## src/rtl/prog_seq_counter_pkg.sv

```systemverilog
// Shared constants and helpers for the programmable sequence counter.
//   DEF_WIDTH   : default code width of Q and of the table entries
//   DEF_SEQ_LEN : default table depth
//   DEF_IDXW    : default index width
//   reset_code(): code loaded into table entry i on reset (identity map)
package prog_seq_counter_pkg;

  localparam int DEF_WIDTH   = 4;
  localparam int DEF_SEQ_LEN = 8;
  localparam int DEF_IDXW    = 3;

  // The caller truncates the result to its own code width.
  function automatic int unsigned reset_code(input int unsigned i);
    return i;
  endfunction

endpackage

```

## src/rtl/seq_table.sv

```systemverilog
// Code table for the sequence counter: register file, write port,
// read mux and lowest-index match search.
//   Clk, nReset        : clock, synchronous active-low reset (identity table)
//   wr_en/addr/data    : table write port; addresses >= SEQ_LEN are dropped
//   rd_idx -> rd_data  : combinational read of the current entry
//   key, len           : search value and active length (entries 0..len-1)
//   found, match_idx   : search result; lowest matching index wins
module seq_table
  import prog_seq_counter_pkg::*;
#(
  parameter int WIDTH   = DEF_WIDTH,
  parameter int SEQ_LEN = DEF_SEQ_LEN,
  parameter int IDXW    = DEF_IDXW
) (
  input  logic            Clk,
  input  logic            nReset,
  input  logic            wr_en,
  input  logic [IDXW-1:0] wr_addr,
  input  logic [WIDTH-1:0] wr_data,
  input  logic [IDXW-1:0] rd_idx,
  output logic [WIDTH-1:0] rd_data,
  input  logic [WIDTH-1:0] key,
  input  logic [IDXW:0]   len,
  output logic            found,
  output logic [IDXW-1:0] match_idx
);

  localparam logic [IDXW:0] SEQ_LEN_V = (IDXW+1)'(SEQ_LEN);

  logic [WIDTH-1:0] tbl [SEQ_LEN];

  always_ff @(posedge Clk) begin
    if (!nReset) begin
      for (int i = 0; i < SEQ_LEN; i++) begin
        tbl[i] <= WIDTH'(reset_code(i));
      end
    end else if (wr_en && ({1'b0, wr_addr} < SEQ_LEN_V)) begin
      tbl[wr_addr] <= wr_data;
    end
  end

  always_comb begin
    rd_data = '0;
    if ({1'b0, rd_idx} < SEQ_LEN_V) begin
      rd_data = tbl[rd_idx];
    end
  end

  // Scan from the top down so the lowest matching index is the last one kept.
  always_comb begin
    found     = 1'b0;
    match_idx = '0;
    for (int i = SEQ_LEN - 1; i >= 0; i--) begin
      if ((i < int'(len)) && (tbl[i] == key)) begin
        found     = 1'b1;
        match_idx = IDXW'(i);
      end
    end
  end

endmodule

```

## src/rtl/prog_seq_counter.sv

```systemverilog
// Programmable sequence counter: steps an index through a writable code
// table and presents table[idx] as the current code.
//   Clk, nReset          : clock, synchronous active-low reset
//   load, data_in        : jump to the lowest index holding data_in
//   count_en, up, wrap   : step direction and end behaviour (wrap / saturate)
//   len_cfg              : active length; 0 or > SEQ_LEN selects SEQ_LEN
//   wr_en/addr/data      : table write port
//   Q, idx               : current code and index
//   tc                   : terminal count in the selected direction
//   load_err             : one-cycle pulse after a load whose value was absent
module prog_seq_counter
  import prog_seq_counter_pkg::*;
#(
  parameter int WIDTH   = DEF_WIDTH,
  parameter int SEQ_LEN = DEF_SEQ_LEN,
  parameter int IDXW    = DEF_IDXW
) (
  input  logic             Clk,
  input  logic             nReset,
  input  logic             load,
  input  logic             count_en,
  input  logic             up,
  input  logic             wrap,
  input  logic [IDXW:0]    len_cfg,
  input  logic [WIDTH-1:0] data_in,
  input  logic             wr_en,
  input  logic [IDXW-1:0]  wr_addr,
  input  logic [WIDTH-1:0] wr_data,
  output logic [WIDTH-1:0] Q,
  output logic [IDXW-1:0]  idx,
  output logic             tc,
  output logic             load_err
);

  localparam logic [IDXW:0] SEQ_LEN_V = (IDXW+1)'(SEQ_LEN);
  localparam logic [IDXW:0] ONE_V     = (IDXW+1)'(1);

  logic [IDXW:0]   len_act;
  logic [IDXW-1:0] last_idx;
  logic            idx_over;
  logic            found;
  logic [IDXW-1:0] match_idx;
  logic [IDXW-1:0] idx_nxt;
  logic            err_nxt;

  assign len_act  = ((len_cfg == '0) || (len_cfg > SEQ_LEN_V)) ? SEQ_LEN_V : len_cfg;
  assign last_idx = IDXW'(len_act - ONE_V);
  // Index left beyond the end after the active length was shrunk.
  assign idx_over = ({1'b0, idx} >= len_act);

  seq_table #(
    .WIDTH   (WIDTH),
    .SEQ_LEN (SEQ_LEN),
    .IDXW    (IDXW)
  ) u_table (
    .Clk       (Clk),
    .nReset    (nReset),
    .wr_en     (wr_en),
    .wr_addr   (wr_addr),
    .wr_data   (wr_data),
    .rd_idx    (idx),
    .rd_data   (Q),
    .key       (data_in),
    .len       (len_act),
    .found     (found),
    .match_idx (match_idx)
  );

  assign tc = up ? (idx == last_idx) : (idx == '0);

  always_comb begin
    idx_nxt = idx;
    err_nxt = 1'b0;
    if (load) begin
      if (found) idx_nxt = match_idx;
      else       err_nxt = 1'b1;
    end else if (count_en) begin
      if (idx_over) begin
        idx_nxt = up ? '0 : last_idx;
      end else if (up) begin
        if (idx == last_idx) idx_nxt = wrap ? '0 : last_idx;
        else                 idx_nxt = idx + 1'b1;
      end else begin
        if (idx == '0) idx_nxt = wrap ? last_idx : '0;
        else           idx_nxt = idx - 1'b1;
      end
    end
  end

  always_ff @(posedge Clk) begin
    if (!nReset) begin
      idx      <= '0;
      load_err <= 1'b0;
    end else begin
      idx      <= idx_nxt;
      load_err <= err_nxt;
    end
  end

endmodule

```

## config.mk

```make
export PLATFORM = asap7
export DESIGN_NAME = prog_seq_counter
export DESIGN_NICKNAME = d
export VERILOG_FILES = /design/src/rtl/prog_seq_counter_pkg.sv /design/src/rtl/seq_table.sv /design/src/rtl/prog_seq_counter.sv
export SDC_FILE = /design/constraint.sdc
export NUM_CORES = 1
export LEC_CHECK = 0
export BUFFER_PORTS_ARGS = -buffer_cell BUFx2_ASAP7_75t_R
export CORE_UTILIZATION = 44
export CORNER = TC
export CTS_BUF_LIST = BUFx16f_ASAP7_75t_R
export CTS_CLUSTER_SIZE = 28
export DETAILED_ROUTE_END_ITERATION = 8
export GPL_TIMING_DRIVEN = 0
export PLACE_DENSITY = 0.67
export SLEW_MARGIN = 20
export SYNTH_ARGS = -nofsm -noshare
export SYNTH_HDL_FRONTEND = slang
export SYNTH_SLANG_ARGS = --single-unit
```

## constraint.sdc

```tcl
# times in ps, capacitances in fF
create_clock -name Clk -period 503 [get_ports Clk]
set_clock_uncertainty 15 [all_clocks]
set_input_delay 100.6 -clock Clk [delete_from_list [all_inputs] [get_ports Clk]]
set_output_delay 100.6 -clock Clk [all_outputs]
set_load 2 [all_outputs]
```

==> flow_summary_export.csv, run 1 <==
group,metric,value,unit
synthesis,syn-num-nets,398,
route,drt_wl_total,927,um
critical_path,path_common_cell,"BUFx2",
synthesis,ys.flop_type,"DFFHQNx1",
cts,htree_levels,2,
cts,cts_hold_buffers,0,
route,drc_errors,0,
power_and_ir_drop,p_seq_share,34.9,%
critical_path,worstSetupPathType,"in -> out",
global_route,gr-total-overflow,0,
power_and_ir_drop,switching_share,28.3,%
critical_path,path_cells,"BUFx2, BUFx12f, OR3x1, AO31x2, AO32x1, INVx1, AO21x1, BUFx2",
floorplan,die_w,12.0,um
critical_path,startpoint,"len_cfg[1]",
critical_path,ff2ff_path_depth,8,
floorplan,dieArea,144,um^2
synthesis,synth.most_common_cell,"INVx1",
cts,clock_path_buffers,2,
power_and_ir_drop,clkPwrFrac,38.0,%
synthesis,synth_xor_area_share,13.5,%
placement,hpwl,711,um
critical_path,path_max_fanout,10,
synthesis,synth_compound_area_share,24.7,%
floorplan,ioPinCount,31,
worst_hold_path,hp-class,"reg -> reg",
critical_path,cp.arrival,304,ps
route,via_per_inst,6.92,
critical_path,slowest_stage,"OR3x1",
synthesis,synth_comb_area_leader,"simple AND/OR/NAND/NOR gates",
critical_path,timing.rr.start,"idx[1]",
synthesis,ys_ff_latch,39,
timing,drv_slew,0,
floorplan,core,96.6,um^2
critical_path,cp.depth,8,
synthesis,yosysTopAreaCell,"DFFHQNx1",
global_route,grt_max_degree,13,
placement,placed_area,47.7,um^2
critical_path,r2r_slack,163,ps
critical_path,cp-endpoint,"tc",
cells_and_area,area_growth,12.9,%
timing,worstMarginPinSlew,63.0,ps
power_and_ir_drop,p_leak,43.8,nW
synthesis,synth_warnings,1,
power_and_ir_drop,vdd_ir_drop_max,2140,uV
critical_path,critPathTopFamily,"buffers and inverters",
cts,cts-root-buf,"BUFx16f",
cts,post-cts-setup-buffer-count,0,
route,vias,3323,
critical_path,cp-end-kind,"output port",
timing,holdWs,70.5,ps
global_route,grt_usage,7.77,%
placement,io_buffer_count,24,
route,avgRoutedWirePerCell,1.93,um
floorplan,num_rows,36,
floorplan,dieHeight,12.0,um
power_and_ir_drop,power_switching,0.0000821,W
power_and_ir_drop,p_per_area,5870,nW/um^2
cts,clk_latency,41,ps
critical_path,required,387,ps
timing,clock.fmax,2380,MHz
cts,clock-sinks,39,
synthesis,synth.top_cells.by_area,"DFFHQNx1, XOR2x2, AND3x1",
synthesis,syn_area_per_cell,0.117,um^2
cells_and_area,final_nets,429,
route,drt_iter0_drc,48,
cts,clk_pin_slew_worst_paths,10,ps
placement,gp_congestion,0.512,
synthesis,syn_area,43.9,um^2
cells_and_area,post-route-util,51.3,%
timing,hold_violations,0,
critical_path,slowest_delay,40,ps
route,ant_nets,0,
global_route,grt_pass1_vias,3022,
cts,cts_tree,"done",
cells_and_area,layout-drive-gt1-share,37.0,%
synthesis,synth_top_cell_area_share,25.9,%
synthesis,yosysUniqueCellTypes,33,
cells_and_area,antenna_cells,0,
power_and_ir_drop,internal-power,0.000209,W
route,drt-pass1-iter-count,4,
power_and_ir_drop,combPwrFrac,27.1,%
synthesis,synth_simple_gate_area_share,25.8,%
critical_path,critPathBufInv,4,
timing,finalCritPeriodShare,83.5,%
global_route,grt_pass1_wl,1450,um
cells_and_area,fin_area,49.5,um^2
synthesis,synthTopCellsByCount,"INVx1, DFFHQNx1, AND3x1, AO21x1, NAND2x1",
job,drv_cap,0,
placement,dp.cells,472,
synthesis,async_reset_ff_share,0,%
timing,min_period,420,ps
outcome,outcome,"finished clean",
floorplan,start_util,45.5,%
synthesis,synthCells,376,
timing,finalSetupTns,0,ps
timing,relSlewSlack,80.3,%
cts,cts_resized,0,
synthesis,ys_seq_area_share,25.9,%
timing,rsz0062_at_grt,"no",
timing,setup-violations-final,0,
cts,cts-buffers-inserted,5,
synthesis,synthAdderAreaFrac,0,%
cells_and_area,layoutNonFillerInstCount,480,
critical_path,start_kind,"primary input",
worst min-delay path, cell delays in order (launching register included):
cell and delay, ps:
DFFHQNx1 52, INVx1 12, AND3x1 16, AO21x1 17
registers in the layout (all words and copies together), names as in the netlist, named ones only:
| register | count |
|---|---|
| u_table.tbl | 32 |
| idx | 3 |
| load_err | 1 |
worst min path at each step:
stage	start	end	cells past startpoint	slack (ps)
CTS	u_table.tbl[7][3]	u_table.tbl[7][3]	3	70
floorplan	u_table.tbl[3][2]	u_table.tbl[3][2]	3	66
detailed placement	u_table.tbl[7][3]	u_table.tbl[7][3]	3	69
finish	u_table.tbl[7][3]	u_table.tbl[7][3]	3	70
global placement	u_table.tbl[7][3]	u_table.tbl[7][3]	3	69
global route	u_table.tbl[4][3]	u_table.tbl[4][3]	3	73
metal layers:
metal	part of all wire (%)	track usage [%]	routed length [um]
M7	0	0	0
M5	2.2	1.91	20
M6	0	0	0
M4	8.2	1.66	76
M3	51	16.5	471
M2	39	17.3	358
power by group through the flow:
stage	Combinational [W]	Clock, W	Sequential [W]
final	0.0000788	0.000110	0.000102
after global routing	0.0000823	0.000113	0.000102
after CTS	0.0000790	0.000111	0.000102
after detailed placement	0.0000787	0	0.000104
after global placement	0.0000784	0	0.000104
after floorplan	0.0000638	0	0.000103
cell usage in the layout (no fill, tap or decap):
cell type,Yosys,routed
AND2x2,10,10
AND3x1,38,38
AND4x1,6,6
AND5x1,1,1
AO211x2,1,1
AO21x1,30,30
AO221x1,3,3
AO31x2,2,2
AO32x1,3,3
AOI211x1,1,1
AOI21x1,2,2
AOI221x1,2,2
AOI22x1,2,2
BUFx12f,1,1
BUFx16f,0,5
BUFx2,10,34
BUFx3,3,3
BUFx4f,2,2
BUFx6f,2,2
DFFHQNx1,39,39
INVx1,60,60
INVx2,0,2
INVx3,0,1
NAND2x1,27,27
NOR2x1,14,14
NOR3x1,2,2
OA211x2,22,22
OA21x2,23,23
OA22x2,1,1
OA31x2,1,1
OAI21x1,3,3
OR2x2,4,4
OR3x1,20,20
OR4x1,4,4
XNOR2x2,13,13
XOR2x2,24,24
area by class of cell:
class	count	area, um^2
Buffer	18	1.78
Clock buffer	5	1.60
Clock inverter	3	0.190
Fill cell	524	47.0
Inverter	60	2.62
Multi-Input combinational cell	259	28.1
Sequential cell	39	11.4
Tap cell	72	2.10
Timing Repair Buffer	24	1.75
cell families (layout without fill, tap and decap cells):
group	after synthesis	count (layout)
AND/OR/NAND/NOR	126	126
flip-flops	39	39
AO/OA/AOI/OAI	96	96
buffers and inverters	78	110
XOR/XNOR	37	37
stage by stage:
step	total power [W]	setup slack, ps
floorplan	0.000167	127
finish	0.000291	83.0
detailed placement	0.000182	85.3
global placement	0.000182	84.2
global route	0.000297	76.7
CTS	0.000291	84.3
(Power assumes the default switching activity.)
==> run 2, diff against run 1 <==
ABC_AREA = 1   (was default)
clock period = 420 ps   (was 503 ps; I/O delays follow)
==> flow_summary_export.csv, run 2 <==
group,metric,value,unit
global_route,gr-total-overflow,0,
critical_path,path_cells,"BUFx2, INVx4, OAI21x1, XOR2x2, XOR2x2, NAND2x2, INVx2, AO21x1, BUFx2",
critical_path,slowest_delay,48,ps
cts,htree_levels,2,
power_and_ir_drop,p_leak,39.3,nW
synthesis,ys.flop_type,"DFFHQNx1",
timing,rsz0062_at_grt,"no",
synthesis,ys_seq_area_share,26.4,%
cells_and_area,top_register,"u_table.tbl",
critical_path,critPathBufInv,4,
power_and_ir_drop,power,0.000370,W
synthesis,syn_area,43.1,um^2
power_and_ir_drop,p_per_area,7550,nW/um^2
synthesis,syn-num-nets,376,
floorplan,dieHeight,11.9,um
synthesis,synth_warnings,1,
synthesis,syn_area_per_cell,0.122,um^2
global_route,grt_usage,7.23,%
cells_and_area,area_growth,13.8,%
worst_hold_path,hp-class,"reg -> reg",
critical_path,cp-end-kind,"output port",
timing,fin_ws,9.70,ps
cells_and_area,layout_common_cells,"AO21x1, INVx1, DFFHQNx1, NOR2x1, BUFx2",
global_route,grt_pass1_wl,1280,um
timing,drv_slew,0,
cells_and_area,largest_reg_flops,32,
timing,clock.fmax,2440,MHz
timing,relSlewSlack,67.8,%
critical_path,required,321,ps
timing,worstMarginPinSlew,103,ps
cts,cts-buffers-inserted,5,
floorplan,num_rows,36,
synthesis,async_reset_ff_share,0,%
timing,setup-violations-final,0,
floorplan,die_w,11.9,um
placement,hpwl,671,um
cts,cts_hold_buffers,0,
power_and_ir_drop,vdd_ir_drop_max,2950,uV
synthesis,synth.most_common_cell,"AO21x1",
cts,cts-root-buf,"BUFx16f",
timing,hold_violations,0,
route,drt_iter0_drc,34,
timing,finalSetupTns,0,ps
route,avgRoutedWirePerCell,1.74,um
synthesis,yosysUniqueCellTypes,25,
cts,clock-sinks,39,
route,ant_nets,0,
critical_path,worstSetupPathType,"in -> out",
synthesis,synth_top_cell_area_share,26.4,%
floorplan,start_util,45.1,%
synthesis,ys_ff_latch,39,
critical_path,cp.arrival,311,ps
cells_and_area,final_nets,408,
floorplan,ioPinCount,31,
critical_path,path_max_fanout,5,
synthesis,yosysTopAreaCell,"DFFHQNx1",
critical_path,slowest_stage,"XOR2x2",
synthesis,synthTopCellsByCount,"AO21x1, INVx1, DFFHQNx1, NOR2x1, NAND2x1",
cells_and_area,antenna_cells,0,
global_route,grt_max_degree,13,
synthesis,synth.top_cells.by_area,"DFFHQNx1, AO21x1, XNOR2x2",
placement,gp_congestion,0.525,
cts,cts_resized,0,
route,drc_errors,0,
timing,min_period,410,ps
timing,finalCritPeriodShare,97.7,%
job,drv_cap,0,
outcome,outcome,"finished clean",
cells_and_area,reg_top3,"u_table.tbl x32, idx x3, load_err x1",
placement,place_worst_setup_slack,9.57,ps
cells_and_area,final_common_cell,"AO21x1",
global_route,grt_pass1_vias,2779,
cells_and_area,layout-drive-gt1-share,28.5,%
floorplan,dieArea,141,um^2
route,drt_wl_total,797,um
floorplan,core,95.5,um^2
critical_path,critPathTopFamily,"XOR/XNOR gates",
route,via_per_inst,6.27,
route,vias,2872,
placement,io_buffer_count,23,
cts,clk_latency,41,ps
cells_and_area,fillers,521,
critical_path,start_kind,"primary input",
synthesis,synthCells,354,
route,drt-pass1-iter-count,2,
cts,clock_path_buffers,2,
cts,clk_pin_slew_worst_paths,10,ps
cts,cts_tree,"done",
## run 2: cell count changes in the layout (fill, tap and decap cells not counted), sizes merged, moves of 20 or more
cell / delta
OA21: -21
OA211: -22
AND3: -26
OR3: -20
NOR2: +21
## run 2: cells by family after synthesis
family / after synthesis / synth area share, %
xor gates and xnor gates: 39 / 14.5
AOI/OAI and AO/OA: 115 / 29.8
buffers and inverters: 66 / 8.40
and+or+nand+nor: 95 / 20.9
DFF: 39 / 26.4
## run 2: power by group
group | switching, W | internal [W] | total [W]
clock network | 0.0000458 | 0.0000992 | 0.000145
logic | 0.0000565 | 0.0000471 | 0.000104
registers | 0.00000416 | 0.000118 | 0.000122
total | 0.000106 | 0.000264 | 0.000370
## run 2: final timing paths
check                                  startpoint           endpoint  slack (ps)  cells after the start
worst min register to register  u_table.tbl[4][0]  u_table.tbl[4][0]          44                      1
worst min-delay path            u_table.tbl[4][0]  u_table.tbl[4][0]          44                      1
worst max register to register  u_table.tbl[3][0]           register         133                      9
worst max-delay path                   len_cfg[3]                 tc          10                      9
## run 2: through the flow
stage / std cells / util (%) / area, um^2 / hold WS [ps]
floorplan: 354 / - / 43.1 / 39.1
finish: 458 / 51.3 / 49.0 / 43.7
global placement: 449 / 49.0 / 46.8 / 41.9
global route: 458 / 51.3 / 49.0 / 45.0
CTS: 456 / 51.1 / 48.8 / 43.0
detailed placement: 449 / 49.0 / 46.8 / 42.7
## run 2: layout make-up
type | count | area [um^2] | share of cell area (%)
repair buffers | 25 | 1.85 | 3.78
clock inverters | 1 | 0.0729 | 0.149
plain buffers | 12 | 1.08 | 2.20
inverters | 54 | 2.54 | 5.18
clock buffers | 6 | 1.92 | 3.93
well taps | 72 | 2.10 | 4.28
multi-input cells | 249 | 28.1 | 57.3
flip-flops and latches | 39 | 11.4 | 23.2
## run 2: what timing repair did
| item | CTS | global route |
|---|---|---|
| setup endpoints to repair | 0 | 1 |
| endpoints found under the hold margin | 0 | 0 |
| setup buffers | 0 | 2 |
## run 2: routing by layer
layer / routed length (um) / track usage (%)
M2: 328 / 16.4
M3: 402 / 15.1
M4: 49 / 1.85
M7: 0 / 0
M5: 16 / 1.71
M6: 0 / 0
==> run 3, diff against run 2 <==
BUFFER_PORTS_ARGS = default   (was -buffer_cell BUFx2_ASAP7_75t_R)
DONT_BUFFER_PORTS = 1   (was default)
PLACE_DENSITY = 0.64   (was 0.67)
==> flow_summary_export.csv, run 3 (synthesis results as in run 2) <==
group,metric,value,unit
global_route,grt_usage,7.38,%
critical_path,critPathTopFamily,"buffers and inverters",
floorplan,die_w,11.9,um
worst_hold_path,worstHoldStart,"wr_data[0]",
route,vias,2832,
cts,cts-buffers-inserted,5,
critical_path,critPathBufInv,3,
critical_path,path_common_cell,"AO21x1",
cts,clk_pin_slew_worst_paths,12,ps
critical_path,timing.rr.start,"u_table.tbl[6][2]",
critical_path,r2r_end,"idx[1]",
critical_path,cp-endpoint,"Q[1]",
critical_path,r2r_slack,133,ps
timing,min_period,383,ps
critical_path,path_max_fanout,10,
cells_and_area,antenna_cells,0,
critical_path,worstSetupPathType,"reg -> out",
floorplan,dieHeight,11.9,um
outcome,outcome,"finished clean",
cts,cts_resized,0,
timing,relSlewSlack,67.8,%
critical_path,cp-end-kind,"output port",
global_route,grt_pass1_vias,2701,
cells_and_area,area_growth,9.51,%
worst_hold_path,hp-class,"in -> reg",
cells_and_area,top_register,"u_table.tbl",
route,ant_nets,0,
power_and_ir_drop,p_leak,37.3,nW
critical_path,path_cells,"BUFx2, INVx1, BUFx2, AO21x1, AO21x1, AO21x1, NAND2x1",
timing,clock.fmax,2610,MHz
global_route,gr-total-overflow,0,
floorplan,dieArea,141,um^2
timing,drv_slew,0,
cts,cts-root-buf,"BUFx16f",
floorplan,num_rows,36,
route,avgRoutedWirePerCell,1.89,um
route,drc_errors,0,
cells_and_area,reg_top3,"u_table.tbl x32, idx x3, load_err x1",
timing,hold_violations,0,
cts,post-cts-setup-buffer-count,0,
power_and_ir_drop,p_per_area,7680,nW/um^2
timing,finalCritPeriodShare,91.2,%
timing,finalSetupTns,0,ps
worst_hold_path,min_path_cells,1,
timing,worstMarginPinSlew,103,ps
route,drt_wl_total,818,um
placement,gp_congestion,0.538,
job,drv_cap,0,
cts,clock-sinks,39,
critical_path,slowest_delay,49,ps
critical_path,cp.depth,7,
route,via_per_inst,6.54,
placement,hpwl,679,um
route,drt_iter0_drc,17,
cts,cts_tree,"done",
cts,clock_path_buffers,2,
route,drt-pass1-iter-count,2,
cells_and_area,largest_reg_flops,32,
global_route,grt_pass1_wl,1280,um
critical_path,ff2ff_path_depth,10,
placement,dp.cells,426,
global_route,grt_max_degree,13,
timing,setup-violations-final,0,
cts,cts_hold_buffers,0,
timing,rsz0062_at_grt,"no",
cts,htree_levels,2,
cells_and_area,layoutNonFillerInstCount,433,
cells_and_area,final_common_cell,"AO21x1",
cells_and_area,layout_common_cells,"AO21x1, INVx1, DFFHQNx1, NOR2x1, NAND2x1",
floorplan,start_util,45.1,%
critical_path,slowest_stage,"DFFHQNx1",
floorplan,core,95.5,um^2
cts,clk_latency,41,ps
placement,io_buffer_count,0,
floorplan,ioPinCount,31,
route,route.m3.wl,409,um
route,m2_length,325,um
cells_and_area,final_nets,383,
cells_and_area,layout-drive-gt1-share,23.5,%
critical_path,start_kind,"register",
power_and_ir_drop,vdd_ir_drop_max,2310,uV
route,wl_m4,62,um
critical_path,required,321,ps
critical_path,cp.arrival,284,ps
-- run 3: changes by cell type in the layout (fill, tap and decap cells not counted), sizes merged --
cell  delta
BUF     -25
-- run 3: worst min path at each step --
stage                                    to  slack (ps)
after global routing      u_table.tbl[1][1]          32
after floorplan           u_table.tbl[4][0]          39
after CTS                 u_table.tbl[0][0]          34
after detailed placement  u_table.tbl[2][2]          44
after global placement    u_table.tbl[4][0]          44
final                     u_table.tbl[0][0]          33
-- run 3: cell type report --
type / instances / area (um^2)
multi-input cells: 249 / 28.1
flip-flops and latches: 39 / 11.4
inverters: 54 / 2.54
plain buffers: 12 / 1.08
fillers: 525 / 48.4
clock buffers: 6 / 1.92
well taps: 72 / 2.10
clock inverters: 1 / 0.0729
-- run 3: metrics by stage --
step	utilization, %	setup WS [ps]	hold WS, ps	total power [W]	area (um^2)
after global placement	47.3	43.6	44.1	0.000219	45.2
after CTS	49.4	37.2	34.1	0.000364	47.2
after detailed placement	47.3	43.0	43.9	0.000220	45.2
final	49.4	36.9	33.5	0.000362	47.2
after floorplan	-	60.0	39.1	0.000210	43.1
after global routing	49.4	29.4	31.6	0.000372	47.2
-- run 3: routing by layer --
metal	part of all wire (%)	vias up	GRT usage (%)
M2	40	1532	15.6
M1	-	1177	-
M7	0	-	0
M5	2.6	0	1.92
M3	50	106	15.6
M4	7.6	17	2.72
M6	0	0	0
-- run 3: power breakdown --
group          internal [W]  switching, W
combinational     0.0000416     0.0000533
sequential         0.000117    0.00000416
clock             0.0000992     0.0000465
